## src/rtl/destuff_ctrl_if.sv

```systemverilog
// Bit-level link between the sampling front end and the bit destuffer.
interface destuff_ctrl_if #(
  parameter int unsigned CNT_W = 3
);
  logic             SP;
  logic             RX;
  logic             SOF_SYNC;
  logic             F_STF;
  logic             F_FIX;
  logic             sp_decision;
  logic             data_bit;
  logic             stuff_bit;
  logic             stuff_err;
  logic [CNT_W-1:0] stuff_cnt;

  // Sampler side: drives sampled bits and mode flags, observes the decisions.
  modport master (
    output SP, RX, SOF_SYNC, F_STF, F_FIX,
    input  sp_decision, data_bit, stuff_bit, stuff_err, stuff_cnt
  );

  // Destuffer side.
  modport slave (
    input  SP, RX, SOF_SYNC, F_STF, F_FIX,
    output sp_decision, data_bit, stuff_bit, stuff_err, stuff_cnt
  );
endinterface

```

## src/rtl/destuff_ctrl.sv

```systemverilog
// Bit destuffer: classifies every sampled bit as data, removed stuff bit or
// stuff error, in dynamic (run-length) or fixed-interval stuffing mode.
module destuff_ctrl #(
  parameter int unsigned STUFF_LEN = 5,
  parameter int unsigned FIXED_LEN = 4,
  parameter int unsigned CNT_W     = 3
) (
  input  logic          clk,
  input  logic          reset_n,
  destuff_ctrl_if.slave bus
);

  localparam int unsigned RUN_W = $clog2(STUFF_LEN + 1);
  localparam int unsigned FIX_W = $clog2(FIXED_LEN + 1);

  logic             prev_q, prev_d;
  logic [RUN_W-1:0] run_q, run_d;
  logic [FIX_W-1:0] fix_cnt_q, fix_cnt_d;
  logic             expect_q, expect_d;
  logic             fix_mode_q, fix_mode_d;
  logic             dec_q, dec_d;
  logic             data_q, data_d;
  logic             stb_q, stb_d;
  logic             err_q, err_d;
  logic [CNT_W-1:0] cnt_q, cnt_d;

  // State and registered outputs; reset drops any pending stuff expectation.
  always_ff @(posedge clk or negedge reset_n) begin
    if (!reset_n) begin
      prev_q     <= 1'b1;
      run_q      <= RUN_W'(1);
      fix_cnt_q  <= '0;
      expect_q   <= 1'b0;
      fix_mode_q <= 1'b0;
      dec_q      <= 1'b0;
      data_q     <= 1'b1;
      stb_q      <= 1'b0;
      err_q      <= 1'b0;
      cnt_q      <= '0;
    end else begin
      prev_q     <= prev_d;
      run_q      <= run_d;
      fix_cnt_q  <= fix_cnt_d;
      expect_q   <= expect_d;
      fix_mode_q <= fix_mode_d;
      dec_q      <= dec_d;
      data_q     <= data_d;
      stb_q      <= stb_d;
      err_q      <= err_d;
      cnt_q      <= cnt_d;
    end
  end

  // Per-sample classification, priority SOF > stuffing off > fixed > dynamic.
  always_comb begin
    logic [RUN_W-1:0] run_inc;
    prev_d     = prev_q;
    run_d      = run_q;
    fix_cnt_d  = fix_cnt_q;
    expect_d   = expect_q;
    fix_mode_d = fix_mode_q;
    dec_d      = 1'b0;
    data_d     = data_q;
    stb_d      = 1'b0;
    err_d      = 1'b0;
    cnt_d      = cnt_q;
    run_inc    = (bus.RX == prev_q) ? run_q + RUN_W'(1) : RUN_W'(1);

    if (bus.SP) begin
      data_d     = bus.RX;
      prev_d     = bus.RX;
      fix_mode_d = bus.F_FIX;
      if (bus.SOF_SYNC) begin
        dec_d      = 1'b1;
        run_d      = RUN_W'(1);
        cnt_d      = '0;
        fix_cnt_d  = '0;
        expect_d   = 1'b0;
        fix_mode_d = 1'b0;
      end else if (bus.F_STF) begin
        dec_d    = 1'b1;
        run_d    = RUN_W'(1);
        expect_d = 1'b0;
      end else if (bus.F_FIX) begin
        // Run tracking is parked so dynamic mode restarts cleanly on exit.
        run_d    = RUN_W'(1);
        expect_d = 1'b0;
        if (!fix_mode_q || (fix_cnt_q == FIX_W'(FIXED_LEN))) begin
          stb_d     = (bus.RX != prev_q);
          err_d     = (bus.RX == prev_q);
          fix_cnt_d = '0;
        end else begin
          dec_d     = 1'b1;
          fix_cnt_d = fix_cnt_q + FIX_W'(1);
        end
      end else if (!expect_q) begin
        dec_d    = 1'b1;
        run_d    = run_inc;
        expect_d = (run_inc == RUN_W'(STUFF_LEN));
      end else begin
        run_d    = RUN_W'(1);
        expect_d = 1'b0;
        if (bus.RX != prev_q) begin
          stb_d = 1'b1;
          cnt_d = cnt_q + CNT_W'(1);
        end else begin
          err_d = 1'b1;
        end
      end
    end
  end

  assign bus.sp_decision = dec_q;
  assign bus.data_bit    = data_q;
  assign bus.stuff_bit   = stb_q;
  assign bus.stuff_err   = err_q;
  assign bus.stuff_cnt   = cnt_q;

endmodule

```

## src/flat_wrapper.sv

```systemverilog
// flat-port wrapper written by rule: the top's interface ports become plain ports
module destuff_ctrl_flat 
#(
  parameter int unsigned STUFF_LEN = 5,
  parameter int unsigned FIXED_LEN = 4,
  parameter int unsigned CNT_W     = 3
)
  (clk, reset_n, bus_SP, bus_RX, bus_SOF_SYNC, bus_F_STF, bus_F_FIX, bus_sp_decision, bus_data_bit, bus_stuff_bit, bus_stuff_err, bus_stuff_cnt);
  destuff_ctrl_if #(.CNT_W(CNT_W)) bus_i ();
  input  logic clk;
  input  logic reset_n;
  input wire logic [$bits(bus_i.SP)-1:0] bus_SP;
  input wire logic [$bits(bus_i.RX)-1:0] bus_RX;
  input wire logic [$bits(bus_i.SOF_SYNC)-1:0] bus_SOF_SYNC;
  input wire logic [$bits(bus_i.F_STF)-1:0] bus_F_STF;
  input wire logic [$bits(bus_i.F_FIX)-1:0] bus_F_FIX;
  output wire logic [$bits(bus_i.sp_decision)-1:0] bus_sp_decision;
  output wire logic [$bits(bus_i.data_bit)-1:0] bus_data_bit;
  output wire logic [$bits(bus_i.stuff_bit)-1:0] bus_stuff_bit;
  output wire logic [$bits(bus_i.stuff_err)-1:0] bus_stuff_err;
  output wire logic [$bits(bus_i.stuff_cnt)-1:0] bus_stuff_cnt;
  assign bus_i.SP = bus_SP;
  assign bus_i.RX = bus_RX;
  assign bus_i.SOF_SYNC = bus_SOF_SYNC;
  assign bus_i.F_STF = bus_F_STF;
  assign bus_i.F_FIX = bus_F_FIX;
  assign bus_sp_decision = bus_i.sp_decision;
  assign bus_data_bit = bus_i.data_bit;
  assign bus_stuff_bit = bus_i.stuff_bit;
  assign bus_stuff_err = bus_i.stuff_err;
  assign bus_stuff_cnt = bus_i.stuff_cnt;
  destuff_ctrl #(.STUFF_LEN(STUFF_LEN), .FIXED_LEN(FIXED_LEN), .CNT_W(CNT_W)) u_core (.clk(clk), .reset_n(reset_n), .bus(bus_i));
endmodule
```

## config.mk

```make
export PLATFORM = ihp-sg13g2
export DESIGN_NAME = destuff_ctrl_flat
export DESIGN_NICKNAME = d
export VERILOG_FILES = /design/src/rtl/destuff_ctrl_if.sv /design/src/rtl/destuff_ctrl.sv /design/src/flat_wrapper.sv
export SDC_FILE = /design/constraint.sdc
export NUM_CORES = 1
export LEC_CHECK = 0
export ABC_AREA = 1
export BUFFER_PORTS_ARGS = -buffer_cell sg13g2_buf_1
export CAP_MARGIN = 25
export CORE_AREA = 18 18 81 84
export DETAILED_ROUTE_END_ITERATION = 8
export DIE_AREA = 0 0 99 102
export PLACE_DENSITY = 0.56
export SLEW_MARGIN = 20
export SYNTH_ARGS = -nofsm -noshare
export SYNTH_HDL_FRONTEND = slang
export SYNTH_SLANG_ARGS = --single-unit
```

## constraint.sdc

```tcl
create_clock -name clk -period 1 [get_ports clk]
set_clock_uncertainty 0.1 [all_clocks]
set_input_delay 0.05 -clock clk [delete_from_list [all_inputs] [get_ports clk]]
set_output_delay 0.05 -clock clk [all_outputs]
set_load 0.005 [all_outputs]
```

## ihp-sg13g2_excerpts/config.mk

```make
# Some lines of ihp-sg13g2/config.mk
# The design's config.mk overrides what is set with ?=.
export DONT_USE_CELLS += \
sg13g2_lgcp_1 \
sg13g2_sighold \
sg13g2_slgcp_1 \
sg13g2_dfrbp_2
export CORE_MARGIN ?= 17.5
export PLACE_DENSITY ?= 0.65
export MIN_ROUTING_LAYER    ?= Metal2
export MAX_ROUTING_LAYER    ?= Metal5
```

## ihp-sg13g2_excerpts/tech.lef

```lef
# Some lines of ihp-sg13g2/lef/sg13g2_tech.lef
LAYER Metal1
  TYPE ROUTING ;
  DIRECTION HORIZONTAL ;
  PITCH 0.42 ;
  WIDTH 0.16 ;
END Metal1
LAYER Metal2
  TYPE ROUTING ;
  DIRECTION VERTICAL ;
  PITCH 0.48 ;
  WIDTH 0.20 ;
END Metal2
LAYER Metal3
  TYPE ROUTING ;
  DIRECTION HORIZONTAL ;
  PITCH 0.42 ;
  WIDTH 0.20 ;
END Metal3
LAYER Metal4
  TYPE ROUTING ;
  DIRECTION VERTICAL ;
  PITCH 0.48 ;
  WIDTH 0.20 ;
END Metal4
LAYER Metal5
  TYPE ROUTING ;
  DIRECTION HORIZONTAL ;
  PITCH 0.42 ;
  WIDTH 0.20 ;
END Metal5
# Some lines of ihp-sg13g2/lef/sg13g2_stdcell.lef
SITE CoreSite
  CLASS CORE ;
  SIZE 0.48 BY 3.78 ;
END CoreSite
```

## ihp-sg13g2_excerpts/setRC.tcl

```tcl
# Some lines of ihp-sg13g2/setRC.tcl
# kohm/um and pF/um, for estimates until the routed wires are extracted.
set_layer_rc -layer Metal2 -resistance 2.53519E-03 -capacitance 1.69121E-04
set_layer_rc -layer Metal3 -resistance 1.54329E-03 -capacitance 1.82832E-04
set_layer_rc -layer Metal4 -resistance 6.31424E-04 -capacitance 1.66454E-04
set_layer_rc -layer Metal5 -resistance 6.84051E-04 -capacitance 8.57431E-05
set_wire_rc -signal -resistance 2.07259E-03 -capacitance 1.73072E-04
set_wire_rc -clock -resistance 2.48603E-03 -capacitance 1.44812E-04
```

## ihp-sg13g2_excerpts/cells.lib

```liberty
/* Parts of the Liberty data used for synthesis and timing (excerpt, values as in the source). It
   holds, for a selection of cell families, the type with the most total area after synthesis (run
   1). Some cells of the worst setup path after layout (run 1) are included. Delay tables are given
   for some arcs of that path, cut to the rows and columns near its slews and loads. Everything else
   is left out. */
/* ihp-sg13g2/lib/sg13g2_stdcell_typ_1p20V_25C.lib */
library (sg13g2_stdcell_typ_1p20V_25C) {
  delay_model : table_lookup;
  capacitive_load_unit (1,pf);
  leakage_power_unit : "1pW";
  time_unit : "1ns";
  voltage_unit : "1V";
  nom_temperature : 25;
  nom_voltage : 1.2;
  operating_conditions (sg13g2_stdcell_typ_1p20V_25C) {
    process : 1;
    temperature : 25;
    voltage : 1.2;
  }
  lu_table_template (TIMING_DELAY_7x7ds1) {
    variable_1 : input_net_transition;
    variable_2 : total_output_net_capacitance;
  }
  cell (sg13g2_dfrbpq_1) {
    area : 48.9888;
    cell_leakage_power : 510.516;
    pin (Q) {
      direction : "output";
      function : "IQ";
      timing () {
        related_pin : "CLK";
        timing_sense : non_unate;
        timing_type : rising_edge;
        cell_rise (TIMING_DELAY_7x7ds1) {
          index_1 ("0.0186, 0.0966, 0.174");
          index_2 ("0.001, 0.0234, 0.039");
          values ( \
            "0.156312, 0.221556, 0.264872", \
            "0.193883, 0.259702, 0.303134", \
            "0.219552, 0.28525, 0.328671" \
          );
        }
      }
    }
    pin (CLK) {
      direction : "input";
      capacitance : 0.00276968;
      rise_capacitance : 0.00296935;
      fall_capacitance : 0.00253673;
    }
    pin (D) {
      direction : "input";
      capacitance : 0.00141962;
      rise_capacitance : 0.00140953;
      fall_capacitance : 0.00142972;
    }
    pin (RESET_B) {
      direction : "input";
      capacitance : 0.00508666;
      rise_capacitance : 0.00509659;
      fall_capacitance : 0.00507838;
    }
    ff (IQ,IQN) {
      clear : "RESET_B'";
      clocked_on : "CLK";
      next_state : "D";
    }
  }
  cell (sg13g2_inv_1) {
    area : 5.4432;
    cell_leakage_power : 63.0032;
    pin (Y) {
      direction : "output";
      function : "!(A)";
    }
    pin (A) {
      direction : "input";
      capacitance : 0.00286745;
      rise_capacitance : 0.0029192;
      fall_capacitance : 0.00281571;
    }
  }
  cell (sg13g2_nand2_1) {
    area : 7.2576;
    cell_leakage_power : 81.2456;
    pin (Y) {
      direction : "output";
      function : "!(A*B)";
      timing () {
        related_pin : "A";
        timing_sense : negative_unate;
        timing_type : combinational;
        cell_rise (TIMING_DELAY_7x7ds1) {
          index_1 ("0.0186, 0.0966");
          index_2 ("0.001, 0.0234, 0.039");
          values ( \
            "0.022718, 0.0868603, 0.130096", \
            "0.0437056, 0.129513, 0.174291" \
          );
        }
        cell_fall (TIMING_DELAY_7x7ds1) {
          index_1 ("0.0186, 0.0966");
          index_2 ("0.001, 0.0234");
          values ( \
            "0.0301493, 0.124142", \
            "0.0529312, 0.165599" \
          );
        }
      }
    }
    pin (A) {
      direction : "input";
      capacitance : 0.00288593;
      rise_capacitance : 0.00292764;
      fall_capacitance : 0.00284422;
    }
    pin (B) {
      direction : "input";
      capacitance : 0.00297812;
      rise_capacitance : 0.00309603;
      fall_capacitance : 0.0028602;
    }
  }
  cell (sg13g2_nor2_1) {
    area : 7.2576;
    cell_leakage_power : 82.9235;
    pin (Y) {
      direction : "output";
      function : "!(A+B)";
    }
    pin (A) {
      direction : "input";
      capacitance : 0.00304068;
      rise_capacitance : 0.00301218;
      fall_capacitance : 0.00306918;
    }
    pin (B) {
      direction : "input";
      capacitance : 0.00291906;
      rise_capacitance : 0.00299277;
      fall_capacitance : 0.00284534;
    }
  }
  cell (sg13g2_o21ai_1) {
    area : 9.072;
    cell_leakage_power : 126.64;
    pin (Y) {
      direction : "output";
      function : "!((A1+A2)*B1)";
    }
    pin (A1) {
      direction : "input";
      capacitance : 0.00337155;
      rise_capacitance : 0.00346418;
      fall_capacitance : 0.00327892;
    }
    pin (A2) {
      direction : "input";
      capacitance : 0.0033406;
      rise_capacitance : 0.00352754;
      fall_capacitance : 0.00315366;
    }
    pin (B1) {
      direction : "input";
      capacitance : 0.00320963;
      rise_capacitance : 0.00329962;
      fall_capacitance : 0.00311964;
    }
  }
  cell (sg13g2_xnor2_1) {
    area : 14.5152;
    pin (Y) {
      direction : "output";
      function : "!(A^B)";
      timing () {
        related_pin : "B";
        timing_sense : non_unate;
        timing_type : combinational;
        cell_rise (TIMING_DELAY_7x7ds1) {
          index_1 ("0.0186, 0.0966");
          index_2 ("0.001, 0.0234, 0.039");
          values ( \
            "0.04714, 0.18021, 0.270233", \
            "0.0754391, 0.216223, 0.306536" \
          );
        }
      }
    }
    pin (A) {
      direction : "input";
      capacitance : 0.00562179;
      rise_capacitance : 0.00565498;
      fall_capacitance : 0.0055886;
    }
    pin (B) {
      direction : "input";
      capacitance : 0.00508831;
      rise_capacitance : 0.00510961;
      fall_capacitance : 0.00506701;
    }
  }
}
```

Yosys cells after proc, flatten, opt, wreduce, memory -nomap -nowiden

Index checks and enable logic that the tools add are counted.

Word-level logic and storage cells: 64
Register bits: 15
Input bits: 7

Equality and inequality tests: 6
Add/subtract/negate cells: 3
Muxes and demuxes: 39
Reduce and logical (&&, ||, !) cells: 7

Operator list:

| cell                                        | count |
|---|---|
| 2-to-1 mux 3 bit                            | 14 |
| 2-to-1 mux 1 bit                            | 25 |
| adder 3 x 1 -> 3 bit, second input constant | 3 |
| == test 3 bit, second input constant        | 2 |
| nonzero test 2 bit                          | 3 |
| AND reduction 5 bit                         | 1 |
| != test 2 bit, second input constant        | 2 |
| AND reduction 3 bit                         | 1 |
| == test 1 bit                               | 1 |
| zero test 1 bit                             | 1 |
| logical OR 1 bit                            | 1 |
| != test 1 bit                               | 1 |

Longest topological paths before layout

Gate-level depths: netlist (run 1).

Depth in word-level cells: 7
Gate-level depth with buffers: 6
Gate-level depth less buffers: 6

Least setup slack after synthesis (run 1)

Ideal clock, no wire load.

Kind: reg2reg
Start: reg u_core.prev_q
End: reg u_core.cnt_q[0] (netlist: u_core.bus.stuff_cnt[0])
Cell stages (with the launch flop): 7
Data arrival time: 0.593 ns
Period minus slack after synthesis: 0.812 ns
Path buffers: 0
Setup slack: 0.188 ns
Cells stage by stage: dfrbpq_1 xnor2_1 nand2_2 nand2_2 nand2_2 nand2_1 nand2_1

Cells in the longest elaborated chain, start to end: 3

Ends and longest elaborated chain:

| what                                 | RTL line            | source |
|---|---|---|
| from (decl)                          | destuff_ctrl.sv:16  | `logic prev_q, prev_d;` |
| from (signal assigned)               | destuff_ctrl.sv:41  | `prev_q <= prev_d;` |
| != test 1 bit                        | destuff_ctrl.sv:103 | `if (bus.RX != prev_q) begin` |
| nonzero test 2 bit (no source line)  | n/a                 |  |
| AND reduction 5 bit (no source line) | n/a                 |  |
| to (signal assigned)                 | destuff_ctrl.sv:50  | `cnt_q <= cnt_d;` |
| to (decl)                            | destuff_ctrl.sv:25  | `logic [CNT_W-1:0] cnt_q, cnt_d;` |

No other way between the ends.
A chain may end at the register's enable or synchronous reset.

Worst setup path in the final report (run 1)

Start: reg u_core.prev_q
End: reg u_core.cnt_q[1] (netlist: u_core.bus.stuff_cnt[1])

The elaborated chain is that of the path after synthesis.

Use of the excerpt's cells after synthesis (run 1)

Cells by type:

| library cell                 | count | area (µm²) |
|---|---|---|
| dfrbpq_1                     | 15    | 734.8 |
| nand2_1                      | 23    | 166.9 |
| nor2_1                       | 14    | 101.6 |
| inv_1                        | 11    | 59.9 |
| o21ai_1                      | 5     | 45.4 |
| xnor2_1                      | 3     | 43.5 |
| types not in the excerpt (9) | 26    | 261.3 |
| total                        | 97    | 1413.4 |

Cell delays on the worst setup path of the routed design (run 1)

Loads are pin plus wire capacitance. Wire resistance can move a delay away from a plain table lookup.

Kind: reg2reg
Launch clock arrival: 0.1754 ns

Arcs:

| library cell | timing arc | transitions  | input wire delay (ns) | input transition (ns) | load capacitance (pF) | cell delay (ns) |
|---|---|---|---|---|---|---|
| dfrbpq_1     | CLK to Q   | rise to rise | 0.0000                | 0.0453                | 0.0129                | 0.2039 |
| xnor2_1      | B to Y     | rise to rise | 0.0001                | 0.0612                | 0.0195                | 0.1758 |
| nand2_2      | A to Y     | rise to fall | 0.0002                | 0.1862                | 0.0068                | 0.0804 |
| nand2_2      | A to Y     | fall to rise | 0.0001                | 0.0585                | 0.0175                | 0.0581 |
| nand2_2      | A to Y     | rise to fall | 0.0002                | 0.0581                | 0.0113                | 0.0633 |
| nand2_1      | A to Y     | fall to rise | 0.0000                | 0.0516                | 0.0042                | 0.0422 |
| nand2_1      | A to Y     | rise to fall | 0.0000                | 0.0379                | 0.0020                | 0.0401 |

Data arrival time: 0.8398 ns
Data required time: 0.9630 ns
Setup slack: 0.1232 ns

==> results of run 1 <==
==> cells by family (layout without fill, tap and decap cells) <==
kind of cell | after synthesis | in the layout | share of synthesized area [%]
AOI/OAI and AO/OA | 9 | 9 | 5.78
xor gates and xnor gates | 3 | 3 | 3.08
buffers and inverters | 12 | 34 | 5.91
DFF | 15 | 15 | 52.0
and+or+nand+nor | 58 | 58 | 33.2
==> state kept, by name, summed over array words and instances (netlist names) <==
name                    cells
u_core.expect_q             1
u_core.fix_cnt_q            3
u_core.prev_q               1
u_core.fix_mode_q           1
u_core.bus.stuff_bit        1
u_core.bus.stuff_cnt        3
u_core.bus.stuff_err        1
u_core.bus.sp_decision      1
u_core.run_q                3
==> metal layers <==
| metal | global-route usage, % | up-vias |
|---|---|---|
| Metal1 | - | 360 |
| Metal2 | 9.17 | 251 |
| Metal3 | 5.57 | 2 |
| Metal4 | 0 | 0 |
| Metal5 | 0 | - |
==> placed cells by master (no fill, tap or decap) <==
cell	n
buf_8	1
nor2_2	2
nand2_1	23
nand3_1	7
xnor2_1	3
buf_1	14
nand2_2	3
inv_1	12
a21oi_1	4
dlygate4sd3_1	1
o21ai_1	5
dlygate4sd2_1	1
buf_2	5
nand4_1	1
nand2b_1	1
nor2b_1	4
nor3_1	3
dfrbpq_1	15
nor2_1	14
==> report_power, final <==
part	internal, mW	total (mW)	switching [mW]
sequential	0.866	0.890	0.0247
clock	0.102	0.238	0.136
combinational	0.0577	0.132	0.0739
==> cell usage after synthesis (all sizes together) <==
cell	count
inv	11
nand2	26
o21ai	5
a21oi	4
buf	1
nor3	3
nand3	7
dfrbpq	15
xnor2	3
nand2b	1
nand4	1
nor2	16
nor2b	4
==> worst max path at each step <==
stage               slack [ns]  cells past startpoint                       to     startpoint
finish                    0.12                      6  u_core.bus.stuff_cnt[1]  u_core.prev_q
floorplan                 0.19                      6  u_core.bus.stuff_cnt[0]  u_core.prev_q
global route              0.03                      6  u_core.bus.stuff_cnt[1]  u_core.prev_q
CTS                       0.03                      7  u_core.bus.stuff_cnt[2]         bus_SP
detailed placement         0.1                      6  u_core.bus.stuff_cnt[1]  u_core.prev_q
global placement          0.10                      6  u_core.bus.stuff_cnt[0]  u_core.prev_q
==> final cells by class <==
cell class	instances	area (um2)	area share (%)
repair buffers	17	156	9.77
clock buffers	5	45.4	2.84
clock inverters	1	5.44	0.341
flip-flops and latches	15	735	46.0
multi-input cells	70	595	37.3
inverters	11	59.9	3.75
==> metrics by stage <==
step	std cells	cell area [um2]	setup WS [ns]
6_report	119	1600	0.123
5_1_grt	119	1600	0.0332
4_1_cts	119	1600	0.0290
3_5_place_dp	111	1520	0.0964
3_3_place_gp	111	1520	0.103
2_1_floorplan	97	1410	0.188
==> what timing repair did <==
action | 4_1_cts | 5_1_grt
hold buffers | 2 | 0
hold endpoints to repair | 2 | 0
setup buffers | 0 | 1
endpoints found under the setup margin | 0 | 6
gates resized for setup | 0 | 1
==> critical path: cells and delay by family, from the launching register on <==
kind,cells,cell delay (ns)
XOR/XNOR,1,0.18
AND/OR/NAND/NOR,5,0.28
flip-flops,1,0.20
==> flow_summary.yaml, run 1 <==
timing:
  post-route-period-util_pct: 87.7
  worst_pin_slew_ns: 0.259
  setup_viol: 0
  finalHoldViolations: 0
  whs_ns: 0.0391
  fmax_ghz: 1.14
  maxSlewViolCount: 0
  rsz0062_at_grt: "false"
  drv_fanout: 0
  relSlewSlack_pct: 89.7
  min_period_ns: 0.877
  setup_tns_ns: 0
setup_path:
  end_kind: "register"
  critical_path_class: "register to register"
  crit_slowest_cell: "dfrbpq_1"
  slowest_delay_ns: 0.20
  r2r_slack_ns: 0.12
  critPathMaxFanout: 4
  ff2ff_path_depth: 6
  worstPathRequired_ns: 0.96
  cpMostUsedCell: "nand2_2"
  crit_chain: "xnor2_1 > nand2_2 > nand2_2 > nand2_2 > nand2_1 > nand2_1"
  r2r_start: "u_core.prev_q"
  reg2reg_to: "u_core.bus.stuff_cnt[1]"
  start_kind: "register"
  cp.arrival_ns: 0.84
detailed_routing:
  viasPerCell: 5.15
  drtIter0Drc: 39
  drc: 0
  drtPass1Iterations: 4
  metal4WireLength_um: 25
  wl_metal3_um: 915
  vias: 613
  routed_wl_um: 2270
  wl_metal2_um: 1330
  routedWlPerCell_um: 19.1
  detail-route-antenna-nets: 0
  dr.max_layer_used: "Metal4"
cts:
  clk_latency_ns: 0.18
  clock_sinks: 15
  cts_root_buf: "buf_2"
  htreeDepth: 2
  cts_tree: "built"
  path_clk_slew_ns: 0.05
  clock_path_buffers: 2
  numCtsBuffers: 5
global_routing:
  grt_max_degree: 9
  antenna_found_initial: 0
  grt_pass1_wl_um: 3840
  gr-usage-all-layers_pct: 3.60
  gr-total-overflow: 0
  grt_pass1_vias: 655
die:
  die_h_um: 102
  dieArea_um2: 10100
  nWellTaps: 0
  start_util_pct: 35.2
  rows: 17
  coreArea_um2: 4010
  io_pins: 14
  die_w_um: 99
synthesis:
  synthCells: 97
  synth_top_area_share_pct: 52.0
  syn_avg_cell_area_um2: 14.6
  synth.distinct_cells: 15
  synthTopCellsByArea: "dfrbpq_1 (52%), nand2_1 (12%), nor2_1 (7.2%)"
  syn_nets: 104
  synth-seq-cells: 15
  yosys_warnings: 1
  synthesis.area_um2: 1410
  yosysTopAreaCell: "dfrbpq_1"
  seq_area_frac_synth_pct: 52.0
power:
  p_total_mw: 1.26
  power_leakage_nw: 152
  ir_drop_uv: 6280
  powerDensity_nw_per_um2: 789
worst_hold_path:
  whs_path_depth: 3
  hold_end: "u_core.bus.sp_decision"
  hp-start: "bus_F_FIX"
  min_path_type: "primary input to register"
final_layout:
  drive_above_1_share_pct: 9.24
  diodes: 0
  syn_to_final_growth_pct: 13.0
  fin_nets: 127
  fillers: 275
  fin_util_pct: 39.8
place:
  gp_congestion: 0.476
  port-buffer-count: 13
  place_hpwl_um: 1760
outcome:
  outcome: "complete, no violations"
run:
  drv_cap: 0
Note: power is estimated with default switching activity, not from simulation.
==> run 2, diff against run 1 <==
- ABC_AREA: 1 -> default
==> flow_summary.yaml, run 2 <==
synthesis:
  synth_compound_area_share_pct: 12.4
  yosysTopAreaCell: "dfrbpq_1"
  synth.distinct_cells: 23
  synth_xor_area_share_pct: 2.03
  synth-simple-area-share_pct: 27.2
  synthMuxAreaShare_pct: 2.53
  synth_commonest_cells: "dfrbpq_1 (15), o21ai_1 (11), nand2_1 (7)"
  syn_avg_cell_area_um2: 16.7
  yosysMostFrequentCell: "dfrbpq_1"
  synthTopCellsByArea: "dfrbpq_1 (51%), o21ai_1 (7.0%), a21oi_1 (3.8%)"
  seq_area_frac_synth_pct: 51.3
  synth-seq-cells: 15
  synth_top_area_share_pct: 51.3
  synthesis.area_um2: 1430
  syn_nets: 93
  yosys_warnings: 1
  synth_comb_area_leader: "simple AND/OR/NAND/NOR gates"
  synth_ff_type: "dfrbpq_1"
  synthCells: 86
setup_path:
  r2r_start: "u_core.expect_q"
  start_kind: "register"
  crit_chain: "and2_1 > nand3_1 > nor4_2 > nand2b_1"
  r2r_slack_ns: 0.06
  slowest_delay_ns: 0.26
  critical_path_class: "register to register"
  reg2reg_to: "u_core.bus.stuff_cnt[2]"
  cp.arrival_ns: 0.92
  path_buf_inv: 0
  ff2ff_path_depth: 4
  critPathTopFamily: "simple AND/OR/NAND/NOR gates"
  crit_slowest_cell: "dfrbpq_1"
  end_kind: "register"
  worstPathRequired_ns: 0.97
  critPathMaxFanout: 6
place:
  gp_congestion: 0.456
  place_hpwl_um: 1860
  port-buffer-count: 13
  dpl_cell_area_um2: 1560
  preCtsSetupSlack_ns: 0.00813
  placedCellCount: 105
timing:
  min_period_ns: 0.944
  fmax_ghz: 1.06
  setup_viol: 0
  maxSlewViolCount: 0
  post-route-period-util_pct: 94.4
  finalHoldViolations: 0
  drv_fanout: 0
  rsz0062_at_grt: "false"
  worst_pin_slew_ns: 0.252
  relSlewSlack_pct: 89.9
  setup_tns_ns: 0
  worst_slack_ns: 0.0557
worst_hold_path:
  hp-start: "bus_SP"
  min_path_type: "primary input to register"
  hold_end: "u_core.bus.stuff_bit"
  whs_path_depth: 4
detailed_routing:
  drtIter0Drc: 40
  viasPerCell: 5.81
  drc: 0
  detail-route-antenna-nets: 0
  routedWlPerCell_um: 20.9
  vias: 668
  drtPass1Iterations: 4
  routed_wl_um: 2410
cts:
  cts_tree: "built"
  clock_path_buffers: 2
  clk_latency_ns: 0.18
  numCtsBuffers: 5
  path_clk_slew_ns: 0.05
  htreeDepth: 2
  clock_sinks: 15
  cts_root_buf: "buf_2"
final_layout:
  drive_above_1_share_pct: 10.4
  fin_util_pct: 41.5
  finalInstanceArea_um2: 1660
  layout_common_cells: "buf_1 (20), dfrbpq_1 (15), o21ai_1 (11), buf_2 (7)"
  syn_to_final_growth_pct: 16.1
  fin_nets: 123
  final_cell_count_no_fill: 115
  layout_commonest_cell: "buf_1"
  diodes: 0
die:
  die_w_um: 99
  dieArea_um2: 10100
  die_h_um: 102
  start_util_pct: 35.7
  nWellTaps: 0
  coreArea_um2: 4010
  io_pins: 14
  rows: 17
run:
  drv_cap: 0
global_routing:
  grt_max_degree: 9
  gr-usage-all-layers_pct: 3.78
  grt_pass1_wl_um: 3980
  antenna_found_initial: 0
  grt_pass1_vias: 687
  gr-total-overflow: 0
outcome:
  outcome: "complete, no violations"
power:
  power_leakage_nw: 150
  ir_drop_uv: 6880
  powerDensity_nw_per_um2: 707
-- run 2: cell count changes in the layout (fill, tap and decap cells not counted), moves of 6 or more --
cell	change
buf_1	+6
inv_1	-6
nand2_1	-17
nor2_1	-9
o21ai_1	+6
-- run 2: worst max path at each step --
stage / slack, ns / startpoint / depth (start not counted) / endpoint
after floorplan: 0.07 / u_core.prev_q / 4 / u_core.bus.stuff_cnt[2]
after global placement: 0.03 / bus_F_FIX / 5 / u_core.fix_cnt_q[1]
after detailed placement: 0.008 / u_core.prev_q / 4 / u_core.bus.stuff_cnt[2]
after CTS: 0.04 / u_core.prev_q / 4 / u_core.run_q[0]
after global routing: 0.005 / u_core.prev_q / 5 / u_core.bus.stuff_cnt[0]
final: 0.06 / u_core.expect_q / 4 / u_core.bus.stuff_cnt[2]
-- run 2: routing by layer --
metal   vias to the layer above  track usage [%]  wire length (um)
Metal1                      372                -                 -
Metal2                      296             9.92              1400
Metal3                        0             5.61              1000
Metal4                        0                0                 0
Metal5                        -                0                 0
-- run 2: cell type report --
| cell class | count | area [um2] |
|---|---|---|
| repair buffers | 25 | 210 |
| clock buffers | 5 | 45.4 |
| multi-input cells | 64 | 640 |
| clock inverters | 1 | 5.44 |
| inverters | 5 | 27.2 |
| fillers | 264 | 2350 |
| flip-flops and latches | 15 | 735 |
-- run 2: through the flow --
stage | hold WS (ns) | power [mW]
after floorplan | 0.0222 | 0.904
after global placement | 0.141 | 0.939
after detailed placement | 0.150 | 0.940
after CTS | 0.0454 | 1.18
after global routing | 0.0708 | 1.23
final | 0.0568 | 1.18
-- run 2: repair_timing --
action,CTS,global route
setup buffers,2,0
cloned,0,0
pin swaps,1,1
hold endpoints to repair,3,0
endpoints found under the setup margin,1,5
hold buffers,2,0
resized for setup,0,2
-- run 2: power breakdown --
group	total [mW]	switching (mW)	internal, mW
combinational	0.100	0.0553	0.0450
sequential	0.840	0.00986	0.830
clock	0.236	0.134	0.102
total	1.18	0.199	0.977
-- run 2: logic make-up after synthesis --
kind of cell / after synthesis
multiplexers: 2
AO/OA/AOI/OAI: 19
XOR/XNOR: 2
flip-flops: 15
buffers and inverters: 7
AND/OR/NAND/NOR: 41
-- run 2: tightest hold or removal path: stages --
cell,delay [ns]
buf_1,0.06
buf_1,0.10
nand3_1,0.06
nor2_1,0.04
==> run 3, diff against run 2 <==
- CORE_AREA: 18 18 81 84 -> default
- CORE_MARGIN: default -> 18
- CORE_UTILIZATION: default -> 37
- DIE_AREA: 0 0 99 102 -> default
- PLACE_DENSITY: 0.56 -> 0.57
==> flow_summary.yaml, run 3 (synthesized netlist as in run 2, its figures left out) <==
global_routing:
  gr-total-overflow: 0
  antenna_found_initial: 0
  grt_pass1_wl_um: 3860
  grt_max_degree: 9
  grt_pass1_vias: 697
  gr-usage-all-layers_pct: 3.96
timing:
  setup_tns_ns: 0
  maxSlewViolCount: 0
  finalHoldViolations: 0
  min_period_ns: 0.929
  drv_fanout: 0
  whs_ns: 0.0817
  worst_pin_slew_ns: 0.248
  setup_viol: 0
  relSlewSlack_pct: 90.1
  rsz0062_at_grt: "false"
  fmax_ghz: 1.08
  post-route-period-util_pct: 92.9
run:
  drv_cap: 0
die:
  io_pins: 14
  die_h_um: 98.2
  dieArea_um2: 9650
  coreArea_um2: 3740
  rows: 16
  start_util_pct: 38.3
  nWellTaps: 0
  die_w_um: 98.2
power:
  ir_drop_uv: 9860
  powerDensity_nw_per_um2: 704
  p_total_mw: 1.18
  power_leakage_nw: 134
detailed_routing:
  drtPass1Iterations: 4
  routed_wl_um: 2340
  drc: 0
  routedWlPerCell_um: 20.3
  detail-route-antenna-nets: 0
  metal4WireLength_um: 17
  vias: 682
  wl_metal3_um: 1050
  drtIter0Drc: 54
  viasPerCell: 5.93
  wl_metal2_um: 1270
final_layout:
  drive_above_1_share_pct: 10.4
  fin_util_pct: 44.6
  syn_to_final_growth_pct: 16.5
  fin_nets: 123
  diodes: 0
  layout_common_cells: "buf_1 (19), dfrbpq_1 (14), o21ai_1 (11), buf_2 (8), nand2_1 (7)"
  final_cell_count_no_fill: 115
  layout_commonest_cell: "buf_1"
  fillers: 238
place:
  gp_congestion: 0.453
  place_hpwl_um: 1770
  port-buffer-count: 13
  placedCellCount: 104
worst_hold_path:
  min_path_type: "primary input to register"
outcome:
  outcome: "complete, no violations"
setup_path:
  critPathMaxFanout: 6
  slowest_delay_ns: 0.25
  crit_chain: "and2_1 > nand3_1 > nor4_2 > nand2b_1"
  crit_slowest_cell: "dfrbpq_1"
  end_kind: "register"
  cp.arrival_ns: 0.90
  worstPathRequired_ns: 0.97
  start_kind: "register"
  critical_path_class: "register to register"
  r2r_slack_ns: 0.07
cts:
  cts_root_buf: "buf_2"
  numCtsBuffers: 5
  cts_tree: "built"
  clock_sinks: 15
  path_clk_slew_ns: 0.05
  clk_latency_ns: 0.18
  htreeDepth: 2
  clock_path_buffers: 2
run 3: final cells by class:
class	instances	area [um2]	area share, %
sequential	15	737	44.1
clock buffer	5	45.4	2.72
timing repair buffer	25	221	13.3
clock inverter	1	5.44	0.326
multi-input combinational	64	633	37.9
inverter	5	27.2	1.63
run 3: per-stage QoR:
stage	setup slack [ns]	cell area, um2
detailed placement	0.0514	1560
finish	0.0709	1670
global route	0.0000295	1670
global placement	0.0539	1560
CTS	0.0416	1640
floorplan	0.0749	1430
run 3: worst paths after layout:
check / to / depth (start not counted) / startpoint
min in group asynchronous: u_core.prev_q / 1 / reset_n
max in group asynchronous: u_core.bus.sp_decision / 2 / reset_n
setup reg to reg: u_core.bus.stuff_cnt[2] / 4 / u_core.expect_q
setup / recovery: u_core.bus.stuff_cnt[2] / 4 / u_core.expect_q
hold / removal: u_core.bus.sp_decision / 4 / bus_SP
hold reg to reg: u_core.bus.stuff_cnt[0] / 1 / u_core.bus.stuff_cnt[0]
run 3: repair_timing:
item,4_1_cts,5_1_grt
setup endpoints to repair,0,6
hold buffers,2,0
resized for setup,0,2
endpoints found under the hold margin,2,0
setup buffers,0,3
run 3: power breakdown:
group / switching (mW) / internal (mW)
Combinational: 0.0545 / 0.0475
Clock: 0.130 / 0.101
Sequential: 0.0103 / 0.832
Total: 0.195 / 0.981
run 3: critical path, delay by kind of cell (launching register included):
kind	cells	cell delay, ns
flip-flops	1	0.25
AND/OR/NAND/NOR	4	0.47
run 3: routing by layer:
layer / part of all wire, % / vias up / global-route usage (%)
Metal5: 0 / - / 0
Metal1: - / 369 / -
Metal3: 45 / 6 / 5.80
Metal4: 0.73 / 0 / 0
Metal2: 54 / 307 / 10.7
